File: src/rtl/dsp_mac_pipe.sv
// dsp_mac_pipe: signed multiply-accumulate slice with three precision modes, a chained
// shift-accumulate path, optional saturation and a run-time-programmable output pipeline.
//
// Ports
//   clk, rst_n    clock (rising edge), asynchronous active-low reset
//   in_valid      sample present this cycle
//   aa, bb        operands (WIDTH)
//   cc            signed addend for non-chained samples (2*WIDTH)
//   mode          00 half x half, 01 half x full, 10 full x full, 11 ignored
//   mac           request chaining onto the accumulator
//   shift_amount  accumulator shift distance for chained samples
//   shift_dir     1 = arithmetic right, 0 = left
//   pipe_stages   output latency; clamped to MAX_PIPE
//   out_valid     out carries a result
//   out           signed result, zero when out_valid = 0
//   ovf           result of this beat saturated or wrapped
module dsp_mac_pipe #(
  parameter int unsigned WIDTH      = 16,
  parameter int unsigned SHIFT_BITS = 2,
  parameter int unsigned MAX_PIPE   = 4,
  parameter int unsigned PIPE_BITS  = 3,
  parameter bit          SATURATE   = 1'b1
) (
  input  logic                  clk,
  input  logic                  rst_n,
  input  logic                  in_valid,
  input  logic [WIDTH-1:0]      aa,
  input  logic [WIDTH-1:0]      bb,
  input  logic [2*WIDTH-1:0]    cc,
  input  logic [1:0]            mode,
  input  logic                  mac,
  input  logic [SHIFT_BITS-1:0] shift_amount,
  input  logic                  shift_dir,
  input  logic [PIPE_BITS-1:0]  pipe_stages,
  output logic                  out_valid,
  output logic [2*WIDTH-1:0]    out,
  output logic                  ovf
);

  localparam int unsigned HalfW = WIDTH / 2 + 1;
  localparam int unsigned ResW  = 2 * WIDTH;
  localparam int unsigned SumW  = ResW + SHIFT_BITS + 2;

  logic [ResW-1:0]                acc_q, acc_d;
  logic                           mac_prev_q, mac_prev_d;
  logic [PIPE_BITS-1:0]           d_q, d_d;
  logic [MAX_PIPE-1:0]            pv_q, pv_d;
  logic [MAX_PIPE-1:0]            po_q, po_d;
  logic [MAX_PIPE-1:0][ResW-1:0]  pd_q, pd_d;

  logic                    accept, chain, flush, fits;
  logic [PIPE_BITS-1:0]    d_cur;
  logic signed [WIDTH-1:0] op_a, op_b;
  logic signed [ResW-1:0]  a_ext, b_ext, prod;
  logic signed [SumW-1:0]  prod_ext, acc_ext, cc_ext, addend, sum;
  logic [ResW-1:0]         res;
  logic                    res_ovf;
  logic                    tap_v, tap_o;
  logic [ResW-1:0]         tap_d;

  // Datapath: operand selection, product, addend and saturating sum
  always_comb begin
    // rst_n gating keeps the zero-latency path quiet while in reset
    accept = rst_n & in_valid & (mode != 2'b11);
    chain  = mac & mac_prev_q;

    op_a = (mode == 2'b10) ? aa :
           {{(WIDTH - HalfW){aa[HalfW-1]}}, aa[HalfW-1:0]};
    op_b = (mode == 2'b00) ? {{(WIDTH - HalfW){bb[HalfW-1]}}, bb[HalfW-1:0]} : bb;

    a_ext = {{WIDTH{op_a[WIDTH-1]}}, op_a};
    b_ext = {{WIDTH{op_b[WIDTH-1]}}, op_b};
    prod  = a_ext * b_ext;  // true product always fits 2*WIDTH

    prod_ext = {{(SumW - ResW){prod[ResW-1]}}, prod};
    acc_ext  = {{(SumW - ResW){acc_q[ResW-1]}}, acc_q};
    cc_ext   = {{(SumW - ResW){cc[ResW-1]}}, cc};

    if (chain) begin
      addend = shift_dir ? (acc_ext >>> shift_amount) : (acc_ext << shift_amount);
    end else begin
      addend = cc_ext;
    end
    sum = prod_ext + addend;

    // Fits when every bit above the result sign bit equals the sign bit
    fits = (&sum[SumW-1:ResW-1]) | ~(|sum[SumW-1:ResW-1]);
    if (fits) begin
      res     = sum[ResW-1:0];
      res_ovf = 1'b0;
    end else begin
      res_ovf = 1'b1;
      if (SATURATE) begin
        res = sum[SumW-1] ? {1'b1, {(ResW - 1){1'b0}}} : {1'b0, {(ResW - 1){1'b1}}};
      end else begin
        res = sum[ResW-1:0];
      end
    end
  end

  // Latency control and pipeline next state
  always_comb begin
    d_cur = (pipe_stages > PIPE_BITS'(MAX_PIPE)) ? PIPE_BITS'(MAX_PIPE) : pipe_stages;
    // A latency change drops everything in flight
    flush = (d_cur != d_q);

    acc_d      = accept ? res : acc_q;
    mac_prev_d = accept ? mac : mac_prev_q;
    d_d        = d_cur;

    pv_d = '0;
    po_d = '0;
    pd_d = '0;
    for (int i = MAX_PIPE - 1; i >= 1; i--) begin
      pv_d[i] = pv_q[i-1] & ~flush;
      po_d[i] = po_q[i-1];
      pd_d[i] = pd_q[i-1];
    end
    pv_d[0] = accept & (d_cur != '0);
    po_d[0] = res_ovf;
    pd_d[0] = res;
  end

  // Output select: combinational at D = 0, otherwise tap stage D-1
  always_comb begin
    tap_v = 1'b0;
    tap_o = 1'b0;
    tap_d = '0;
    for (int i = 0; i < MAX_PIPE; i++) begin
      if (d_cur == PIPE_BITS'(i + 1)) begin
        tap_v = pv_q[i];
        tap_o = po_q[i];
        tap_d = pd_q[i];
      end
    end

    if (d_cur == '0) begin
      out_valid = accept;
      out       = accept ? res : '0;
      ovf       = accept & res_ovf;
    end else begin
      out_valid = tap_v & ~flush;
      out       = out_valid ? tap_d : '0;
      ovf       = out_valid & tap_o;
    end
  end

  always_ff @(posedge clk or negedge rst_n) begin
    if (!rst_n) begin
      acc_q      <= '0;
      mac_prev_q <= 1'b0;
      d_q        <= '0;
      pv_q       <= '0;
      po_q       <= '0;
      pd_q       <= '0;
    end else begin
      acc_q      <= acc_d;
      mac_prev_q <= mac_prev_d;
      d_q        <= d_d;
      pv_q       <= pv_d;
      po_q       <= po_d;
      pd_q       <= pd_d;
    end
  end

endmodule

File: config.mk
export PLATFORM = asap7
export DESIGN_NAME = dsp_mac_pipe
export DESIGN_NICKNAME = d
export VERILOG_FILES = /design/src/rtl/dsp_mac_pipe.sv
export SDC_FILE = /design/constraint.sdc
export NUM_CORES = 1
export LEC_CHECK = 0
export BUFFER_PORTS_ARGS = -buffer_cell BUFx4_ASAP7_75t_R
export CAP_MARGIN = 20
export CORE_MARGIN = 1
export CORE_UTILIZATION = 63
export CORNER = TC
export CTS_CLUSTER_DIAMETER = 8
export DETAILED_ROUTE_END_ITERATION = 7
export GPL_TIMING_DRIVEN = 0
export PLACE_DENSITY = 0.83
export SETUP_SLACK_MARGIN = 5.0
export SYNTH_ARGS = -nofsm -noshare
export SYNTH_HDL_FRONTEND = slang
export SYNTH_SLANG_ARGS = --single-unit
File: constraint.sdc
# times in ps, capacitances in fF
create_clock -name clk -period 1860 [get_ports clk]
set_input_delay 372 -clock clk [delete_from_list [all_inputs] [get_ports clk]]
set_output_delay 372 -clock clk [all_outputs]
set_load 0.5 [all_outputs]
# == Word-level counts from Yosys, hierarchy flattened ==
# Cells that the tools add are included.
# op_classes
n_eq_ne,7
mux,25
n_addsub,1
n_reduce_logical,5
mul,1
bitwise_logic,13
magnitude_cmp,1
shifts,2
# ops
cell,count
$mux 32,9
$mux 36,2
$add 32x36->36,1
$shl 36x2->36,1
$sshr 32x2->36,1
$mul 16x16->32,1
$mux 16,2
$mux 1,11
$and 1x1->1,10
$eq 3x2->1 const B,2
$reduce_and 5->1,1
$reduce_or 5->1,1
$eq 3x1->1 const B,1
$eq 3x3->1 const B,1
$gt 3x3->1 const B,1
$logic_not 3->1,1
$mux 3,1
$ne 3x3->1,1
$reduce_bool 3->1,1
$eq 2x2->1 const B,1
$logic_not 2->1,1
$ne 2x2->1 const B,1
$not 1->1,2
$or 1x1->1,1
# totals
ff_bits,172
elab_cells,64
inputBits,76
out_inout_bits,34

# == Depth between registers and ports, before layout ==
# Gate-level depths: netlist of run 1.
# depth
depth_word,10
depth_mapped,31
ltp_nobuf,26

# == Worst setup path before layout of run 1 ==
# Ideal clock, no wire load.
# synth_timing
path_kind,input-to-output
start,in mode[0]
end,out out[10]
arrival_ps,1406.0
required_time_ps,1488.0
n_path_buf,3
slack_ps,82.0
cell_stages,26
cell_sequence,BUFx6f -> OR3x1 -> NAND2x1 -> BUFx2 -> AND2x2 -> INVx1 -> OA21x2 -> FAx1 -> INVx1 -> FAx1 -> INVx1 -> FAx1 -> FAx1 -> INVx1 -> FAx1 -> XOR2x2 -> INVx1 -> OR3x1 -> OR2x2 -> OR3x1 -> OA21x2 -> XOR2x2 -> AND4x2 -> OA21x2 -> BUFx6f -> AO221x1
# synth_via
elab_chain_cells,10
word_cells_on_any_way,16
cone_classes,add/sub: 1; mul: 1; eq/ne: 2; mux: 6; bitwise: 3; reduce/logical: 3
# synth_rtl
item,line,source
"start, declared",30,"input logic [1:0] mode,"
$eq 2x2->1 or $logic_not 2->1 (tied branches),"67, 69",
$mux 16 (on tied branches),"67, 69",
$mul 16x16->32,73,prod = a_ext * b_ext;
$add 32x36->36,84,sum = prod_ext + addend;
$reduce_or 5->1,87,fits = (&sum[SumW-1:ResW-1]) | ~(|sum[SumW-1:ResW-1]);
$not 1->1,87,
$or 1x1->1,87,
$mux 32,88,if (fits) begin
$mux 32 (*),139,out = accept ? res : '0;
$mux 32 (*),137,if (d_cur == '0) begin
"end, declared",36,"output logic [2*WIDTH-1:0] out,"
# Mark *: on every way between the ends. The rest lies on a longest branch, timed or not.

# == Worst setup path after layout of run 1 ==
# layout_timing
start,in mode[1]
end,out out[3]
# Same word-level chain as after synthesis.

==> results of run 1 <==
[state kept, by name (all words and copies together), names as in the netlist]
name and count:
d_q 3, pd_q 32, pv_q 4, po_q 4, mac_prev_q 1, pd_d 96, acc_q 32
[worst max-delay path: cells and delay by family]
kind	cells	cell delay [ps]
and+or+nand+nor	6	197
AOI/OAI and AO/OA	6	189
xor gates and xnor gates	2	99
adders and majority gates	6	329
buffers and inverters	10	254
[layer usage]
layer	share of wire (%)	routed length (µm)
M6	0.057	4
M3	53	3720
M4	15	1030
M5	4.1	287
M2	28	1920
M7	0	0
[layout make-up]
type	instances	area, µm²
Multi-Input combinational cell	1593	206
Fill cell	2311	141
Sequential cell	172	65.2
Inverter	582	25.5
Timing Repair Buffer	133	13.8
Buffer	151	12.1
Tie cell	172	7.52
Clock buffer	21	6.07
Tap cell	162	4.72
Clock inverter	10	1.20
[final timing paths]
path | from | to
worst max-delay path | mode[1] | out[3]
worst min-delay path | pd_d[84] | pd_d[116]
worst max register to register | mac_prev_q | pd_d[43]
worst min register to register | pd_d[84] | pd_d[116]
max in group asynchronous | rst_n | pd_d[81]
min in group asynchronous | rst_n | pd_q[123]
[kinds of logic (layout without fill, tap and decap cells)]
group / after synthesis / after routing / synth area share, %
AOI/OAI and AO/OA: 514 / 514 / 20.2
and+or+nand+nor: 575 / 575 / 16.6
xor gates and xnor gates: 175 / 175 / 9.09
DFF: 172 / 172 / 21.1
other: 1 / 172 / 0.0142
buffers and inverters: 733 / 897 / 12.1
adders and majority gates: 329 / 329 / 20.8
[cell usage in the layout (no fill, tap or decap), types with 53 or more instances in the layout]
cell / count
AND2x2: 262
AO21x1: 94
AO221x1: 88
BUFx2: 133
BUFx4: 96
DFFASRHQNx1: 172
FAx1: 290
INVx1: 581
NAND2x1: 138
OA211x2: 53
OA21x2: 88
TIEHIx1: 172
XNOR2x2: 101
XOR2x2: 73
[through the flow]
step	cells	setup TNS, ps	area, µm²
after floorplan	2670	0	316
after global placement	2929	-2691	331
after detailed placement	2931	-3001	332
after CTS	2974	0	340
after global routing	2996	-0.135	342
final	2996	0	342
[repair_timing]
item                       in CTS  in global routing
setup buffers                  12                 22
pin swaps                      11                 25
resized for setup               1                  6
setup endpoints to repair      33                 31
==> run summary, run 1 <==
most common cell in the netlist -> INVx1
ANT cells -> 0
Post-DP HPWL -> 6.09 mm
reg2reg setup slack -> 792 ps
clock buffer depth -> 2
post-DR wirelength/cell -> 2.33 µm
die width -> 24.1 µm
via count -> 22642
M2 global-route usage -> 31.5%
Final Hold Vio Count -> 0
Top Ports -> 110
nets@finish -> 3188
status -> finished, final reports clean
CP max stage delay -> 80 ps
M4 usage -> 3.27%
syn avg cell area -> 0.124 µm²
maximum clock rate -> 548 MHz
Mapped Area -> 309 µm²
Area growth syn-to-layout -> 10.8%
Setup Crit Path Kind -> primary input to primary output
hold depth -> 1
residual DRC count -> 0
max_cap viols -> 0
CTS tree -> done
area of the die -> 583 µm²
initial drt markers -> 749
Worst R2R Path Depth -> 26
die height -> 24.1 µm
ys flop type -> DFFASRHQNx1
Final Util -> 70.9%
post-route ant nets -> 0
CP arrival -> 1453 ps
CP most frequent cell -> FAx1
first-pass GRT wire length -> 10.9 mm
GPL Wtd Cong -> 0.645
WL final -> 6.97 mm
gr usage total -> 14.5%
CTS Buf Count -> 17
DR vias/cell -> 7.56
M3 track demand over resource -> 32.0%
Synth top cells by count -> INVx1 (582), FAx1 (290), AND2x2 (262), DFFASRHQNx1 (172), NAND2x1 (139)
Synth area leaders -> DFFASRHQNx1 (21%), FAx1 (19%), INVx1 (8.2%), AND2x2 (7.4%), XNOR2x2 (5.2%)
Mapped Cells -> 2499
Tightest Pin Transition -> 230 ps
largest net degree at the start of global routing -> 66
CP startpoint kind -> primary input
final setup fails -> 0
share of cells above drive strength 1 -> 36.8%
Ys Warns -> 1
busiest grt layer -> M3
Max-Slew Margin vs Limit -> 28.3%
Worst EP required -> 1488 ps
final period utilization -> 98.1%
CP max stage cell -> FAx1
GRT overflow -> 0
skew final -> 8.64 ps
ys async rst share -> 100%
# hold bufs at CTS -> 0
Skew-Pair Late Insertion Delay -> 81 ps
Min Hold Slack -> 43.1 ps
crit-path max FO -> 10
largest area contributor in the netlist -> DFFASRHQNx1
Seq/Total Area, Yosys -> 21.1%
Hold/Removal Path Class -> flip-flop to flip-flop
Core Region -> 483 µm²
Distinct cells, synth -> 46
RSZ-0062 raised after global routing -> true
Clock transition at path regs -> 13 ps
TritonRoute pass-1 iters -> 5
Clk Tree Root Cell -> BUFx8
vias in the first global route -> 21364
Seq cells post-synth -> 172
Initial Util -> 63.9%
crit path time final -> 1825 ps
# H-tree levels -> 4
Rows -> 81
fin worst setup slack -> 35.0 ps
Setup WS pre-CTS -> -98.3 ps
TritonCTS Sinks -> 172
Slew Limit Fails -> 0
post-synth top area share -> 21.1%
crit end category -> primary output
PortBufs -> 97
Power of run 1 is not shown: default switching activity piles up to over one toggle a cycle in this logic, so the estimate is an artifact.
==> run 2, diff against run 1 <==
--- a/config.mk
+++ b/config.mk
@@ -8,12 +8,13 @@
 export BUFFER_PORTS_ARGS = -buffer_cell BUFx4_ASAP7_75t_R
 export CAP_MARGIN = 20
 export CORE_MARGIN = 1
-export CORE_UTILIZATION = 63
+export CORE_UTILIZATION = 64
 export CORNER = TC
+export CTS_BUF_LIST = BUFx8_ASAP7_75t_R
 export CTS_CLUSTER_DIAMETER = 8
 export DETAILED_ROUTE_END_ITERATION = 7
 export GPL_TIMING_DRIVEN = 0
-export PLACE_DENSITY = 0.83
+export PLACE_DENSITY = 0.85
 export SETUP_SLACK_MARGIN = 5.0
 export SYNTH_ARGS = -nofsm -noshare
 export SYNTH_HDL_FRONTEND = slang
==> run summary, run 2 (same netlist as run 1, synthesis figures left out) <==
status -> finished, final reports clean
M3 WL -> 3.77 mm
Worst Hold End -> pd_d[122]
maximum clock rate -> 546 MHz
crit path time final -> 1831 ps
share of cells above drive strength 1 -> 37.0%
Worst R2R Path Depth -> 26
area of the die -> 574 µm²
M2 WL -> 2.02 mm
first-pass GRT wire length -> 11.0 mm
M4 wire len -> 1.01 mm
CP startpoint kind -> primary input
Setup Crit Path Kind -> primary input to primary output
Core Region -> 479 µm²
DR vias/cell -> 7.65
worst flop-to-flop path startpoint -> mac_prev_q
GRT overflow -> 0
ANT cells -> 0
PortBufs -> 97
hold depth -> 1
die height -> 24.0 µm
# H-tree levels -> 4
# hold bufs at CTS -> 0
Max-Slew Margin vs Limit -> 28.1%
crit end category -> primary output
Clk Tree Root Cell -> BUFx8
max reg flops -> 96
Final Util -> 71.0%
post-route ant nets -> 0
clock buffer depth -> 2
GPL Wtd Cong -> 0.637
Post-DP HPWL -> 6.07 mm
commonest non-fill, non-tap cells in the layout -> INVx1 (582), FAx1 (290), AND2x2 (262)
crit-path max FO -> 10
reg2reg setup slack -> 795 ps
Initial Util -> 64.4%
CTS tree -> done
capturing point of the worst reg2reg path -> pd_d[44]
post-DR wirelength/cell -> 2.34 µm
TritonRoute pass-1 iters -> 6
gr usage total -> 14.8%
initial drt markers -> 784
Slew Limit Fails -> 0
die width -> 24.0 µm
final setup TNS -> 0 ps
largest net degree at the start of global routing -> 76
Worst EP required -> 1488 ps
Top Ports -> 110
nets@finish -> 3202
CP arrival -> 1459 ps
Hold/Removal Path Class -> flip-flop to flip-flop
Clock transition at path regs -> 18 ps
Hold Crit Start -> pd_d[90]
TritonCTS Sinks -> 172
CTS Buf Count -> 17
residual DRC count -> 0
final period utilization -> 98.4%
Min Hold Slack -> 45.1 ps
WL final -> 7.05 mm
commonest non-fill, non-tap cell in the layout -> INVx1
Final Hold Vio Count -> 0
skew final -> 5.62 ps
vias in the first global route -> 21368
Area growth syn-to-layout -> 10.2%
max_cap viols -> 0
Tightest Pin Transition -> 230 ps
via count -> 23011
final setup fails -> 0
Skew-Pair Late Insertion Delay -> 65 ps
Rows -> 81
==> run 2: cell types whose count changed in the layout (fill, tap and decap cells not counted), moves of 2 or more <==
cell     delta
INVx6       -2
BUFx3      +15
BUFx16f    -16
BUFx8      +16
INVx2       +2
BUFx10      -2
BUFx4f      -2
==> run 2: how the worst max path moves through the flow <==
stage / startpoint / end / slack (ps) / depth (start not counted)
detailed placement: mode[1] / out[30] / -100 / 28
CTS: mode[1] / out[30] / 7 / 30
global route: mode[1] / out[7] / -1 / 30
floorplan: mode[0] / out[10] / 82 / 26
finish: shift_amount[0] / out[30] / 29 / 27
global placement: mode[1] / out[30] / -87 / 28
==> run 2: critical path, stage by stage <==
cell and delay, ps:
BUFx2 24, BUFx2 39, BUFx2 42, BUFx2 49
BUFx2 46, OA21x2 30, AO221x1 29, OA22x2 29
XNOR2x2 40, FAx1 71, FAx1 60, INVx1 23
FAx1 51, INVx1 23, FAx1 84, XOR2x2 61
AND4x1 40, AND2x2 27, AOI22x1 16, OA211x2 46
OA21x2 31, XOR2x2 41, AND4x2 49, OA21x2 41
BUFx6f 26, AO221x1 32, BUFx4 26
==> run 2: repair_timing <==
action / CTS / global route
endpoints found under the hold margin: 0 / 0
setup endpoints to repair: 33 / 32
pin swaps: 10 / 37
gates cloned: 0 / 0
setup buffers: 13 / 35
resized for setup: 2 / 7
==> run 2: stage by stage <==
stage / cell area, µm² / setup slack (ps) / cells
3_5_place_dp: 332 / -99.5 / 2931
6_report: 340 / 29.0 / 3009
2_1_floorplan: 316 / 82.0 / 2670
5_1_grt: 340 / -1.07 / 3009
3_3_place_gp: 331 / -86.7 / 2929
4_1_cts: 337 / 6.86 / 2974
==> run 2: cell type report <==
| class | instances | area [µm²] |
|---|---|---|
| buffer | 151 | 12.2 |
| fill | 2309 | 139 |
| clock inverter | 11 | 0.875 |
| timing repair buffer | 147 | 15.0 |
| tie | 172 | 7.52 |
| sequential | 172 | 65.2 |
| clock buffer | 19 | 3.32 |
| inverter | 582 | 25.5 |
| multi-input combinational | 1593 | 206 |
| tap | 162 | 4.72 |
==> run 2: per-layer routing <==
layer / vias to the layer above / share of wire, % / GRT usage (%)
M1: 7797 / - / -
M2: 12867 / 29 / 32.5
M3: 2138 / 53 / 32.8
M4: 203 / 14 / 3.22
M5: 4 / 3.5 / 3.37
M6: 2 / 0 / 0
M7: - / 0.043 / 0
Power of run 2 is left out for the same reason.
==> run 3, diff against run 2 <==
--- a/config.mk
+++ b/config.mk
@@ -15,6 +15,7 @@
 export DETAILED_ROUTE_END_ITERATION = 7
 export GPL_TIMING_DRIVEN = 0
 export PLACE_DENSITY = 0.85
+export REMOVE_ABC_BUFFERS = 1
 export SETUP_SLACK_MARGIN = 5.0
 export SYNTH_ARGS = -nofsm -noshare
 export SYNTH_HDL_FRONTEND = slang
==> run summary, run 3 (same netlist as run 1, synthesis figures left out) <==
status -> finished, final reports clean
crit end category -> primary output
die height -> 24.0 µm
fin worst setup slack -> 35.3 ps
Slew Limit Fails -> 0
die width -> 24.0 µm
Fill cells -> 2182
nets@finish -> 3069
Final Hold Vio Count -> 0
TritonCTS Sinks -> 172
capturing point of the worst reg2reg path -> acc_q[26]
worst flop-to-flop path startpoint -> mac_prev_q
via count -> 22313
gr usage total -> 13.5%
ANT cells -> 0
vias in the first global route -> 20988
TritonRoute pass-1 iters -> 6
Setup Crit Path Kind -> primary input to primary output
Clk Tree Root Cell -> BUFx8
commonest non-fill, non-tap cell in the layout -> INVx1
max reg flops -> 96
Finished Layout Cells -> 2878
PortBufs -> 109
Skew-Pair Late Insertion Delay -> 66 ps
GRT overflow -> 0
CTS Buf Count -> 17
Post-DP HPWL -> 5.01 mm
crit path time final -> 1825 ps
Worst Hold End -> pd_d[72]
final period utilization -> 98.1%
Rows -> 81
Worst EP required -> 1488 ps
crit-path max FO -> 31
share of cells above drive strength 1 -> 34.4%
max_cap viols -> 0
area of the die -> 574 µm²
initial drt markers -> 786
first-pass GRT wire length -> 10.4 mm
Min Hold Slack -> 45.1 ps
Tightest Pin Transition -> 297 ps
Hold/Removal Path Class -> flip-flop to flip-flop
placed insts -> 2799
final setup fails -> 0
Hold Crit Start -> pd_d[40]
CP arrival -> 1453 ps
DR vias/cell -> 7.75
Clock transition at path regs -> 20 ps
commonest non-fill, non-tap cells in the layout -> INVx1 (577), FAx1 (290), AND2x2 (260)
Max-Slew Margin vs Limit -> 7.33%
clock buffer depth -> 2
post-route ant nets -> 0
Setup WS pre-CTS -> -204 ps
hold depth -> 1
residual DRC count -> 0
Area growth syn-to-layout -> 7.74%
reg2reg setup slack -> 705 ps
GPL Wtd Cong -> 0.613
post-DR wirelength/cell -> 2.26 µm
Top Ports -> 110
largest net degree at the start of global routing -> 115
maximum clock rate -> 548 MHz
CP startpoint kind -> primary input
Worst R2R Path Depth -> 22
Initial Util -> 64.4%
WL final -> 6.51 mm
# H-tree levels -> 4
Core Region -> 479 µm²
CTS tree -> done
skew final -> 5.27 ps
-- run 3: cell count changes in the layout (fill, tap and decap cells not counted), moves of 3 or more --
| cell | before | now |
|---|---|---|
| CKINVDCx5p33 | 0 | 3 |
| BUFx3 | 54 | 39 |
| BUFx2 | 133 | 0 |
| BUFx4 | 96 | 107 |
| AO21x1 | 94 | 90 |
| AO21x2 | 20 | 26 |
| BUFx6f | 10 | 4 |
| BUFx10 | 0 | 3 |
| INVx2 | 3 | 7 |
| INVx1 | 582 | 577 |
-- run 3: worst max-delay path, stage by stage --
cell and delay (ps):
BUFx4 36, AND2x2 51, AO21x2 53, NAND2x1 32, FAx1 72, FAx1 58, INVx1 22, FAx1 46
INVx1 22, FAx1 43, INVx1 20, FAx1 42, INVx1 19, FAx1 97, XOR2x2 59, AND4x1 43
AND4x1 39, OA31x2 38, OA211x2 32, AOI211x1 15, AO31x2 34, OA31x2 52, AND2x6 55, AO221x1 42
BUFx4 28
-- run 3: what timing repair did --
action / in CTS / in global routing
resized for setup: 11 / 8
cloned: 2 / 4
hold buffers: 0 / 0
setup endpoints to repair: 33 / 31
setup buffers: 18 / 23
pin swaps: 13 / 19
-- run 3: stage by stage --
stage | instance area (µm²) | utilization, % | TNS, ps
2_1_floorplan | 304 | - | 0
3_3_place_gp | 320 | 66.8 | -5376
3_5_place_dp | 323 | 67.3 | -6256
4_1_cts | 330 | 68.8 | 0
5_1_grt | 333 | 69.4 | -1.62
6_report | 333 | 69.4 | 0
-- run 3: worst max path at each step --
stage                   end  cells past startpoint  slack [ps]     from
floorplan            out[0]                     23          23  mode[1]
global placement    out[14]                     25        -176  mode[1]
detailed placement  out[14]                     25        -204  mode[1]
CTS                 out[14]                     26           6  mode[1]
global route        out[14]                     26          -1    aa[8]
finish              out[10]                     25          35    bb[8]
-- run 3: layer usage --
layer	global-route usage [%]	wire length, µm
M2	30.8	1910
M5	2.81	178
M6	0	0
M3	29.6	3480
M7	0	0
M4	2.52	939
-- run 3: cell type report --
cell class              count  area (µm²)  area share [%]
clock inverters            14        2.19           0.657
well taps                 162        4.72            1.42
inverters                 582        25.5            7.68
clock buffers              18        3.15           0.946
multi-input cells        1599         207            62.3
tie cells                 172        7.52            2.26
flip-flops and latches    172        65.2            19.6
repair buffers            159        17.2            5.18
Power of run 3 is left out for the same reason.
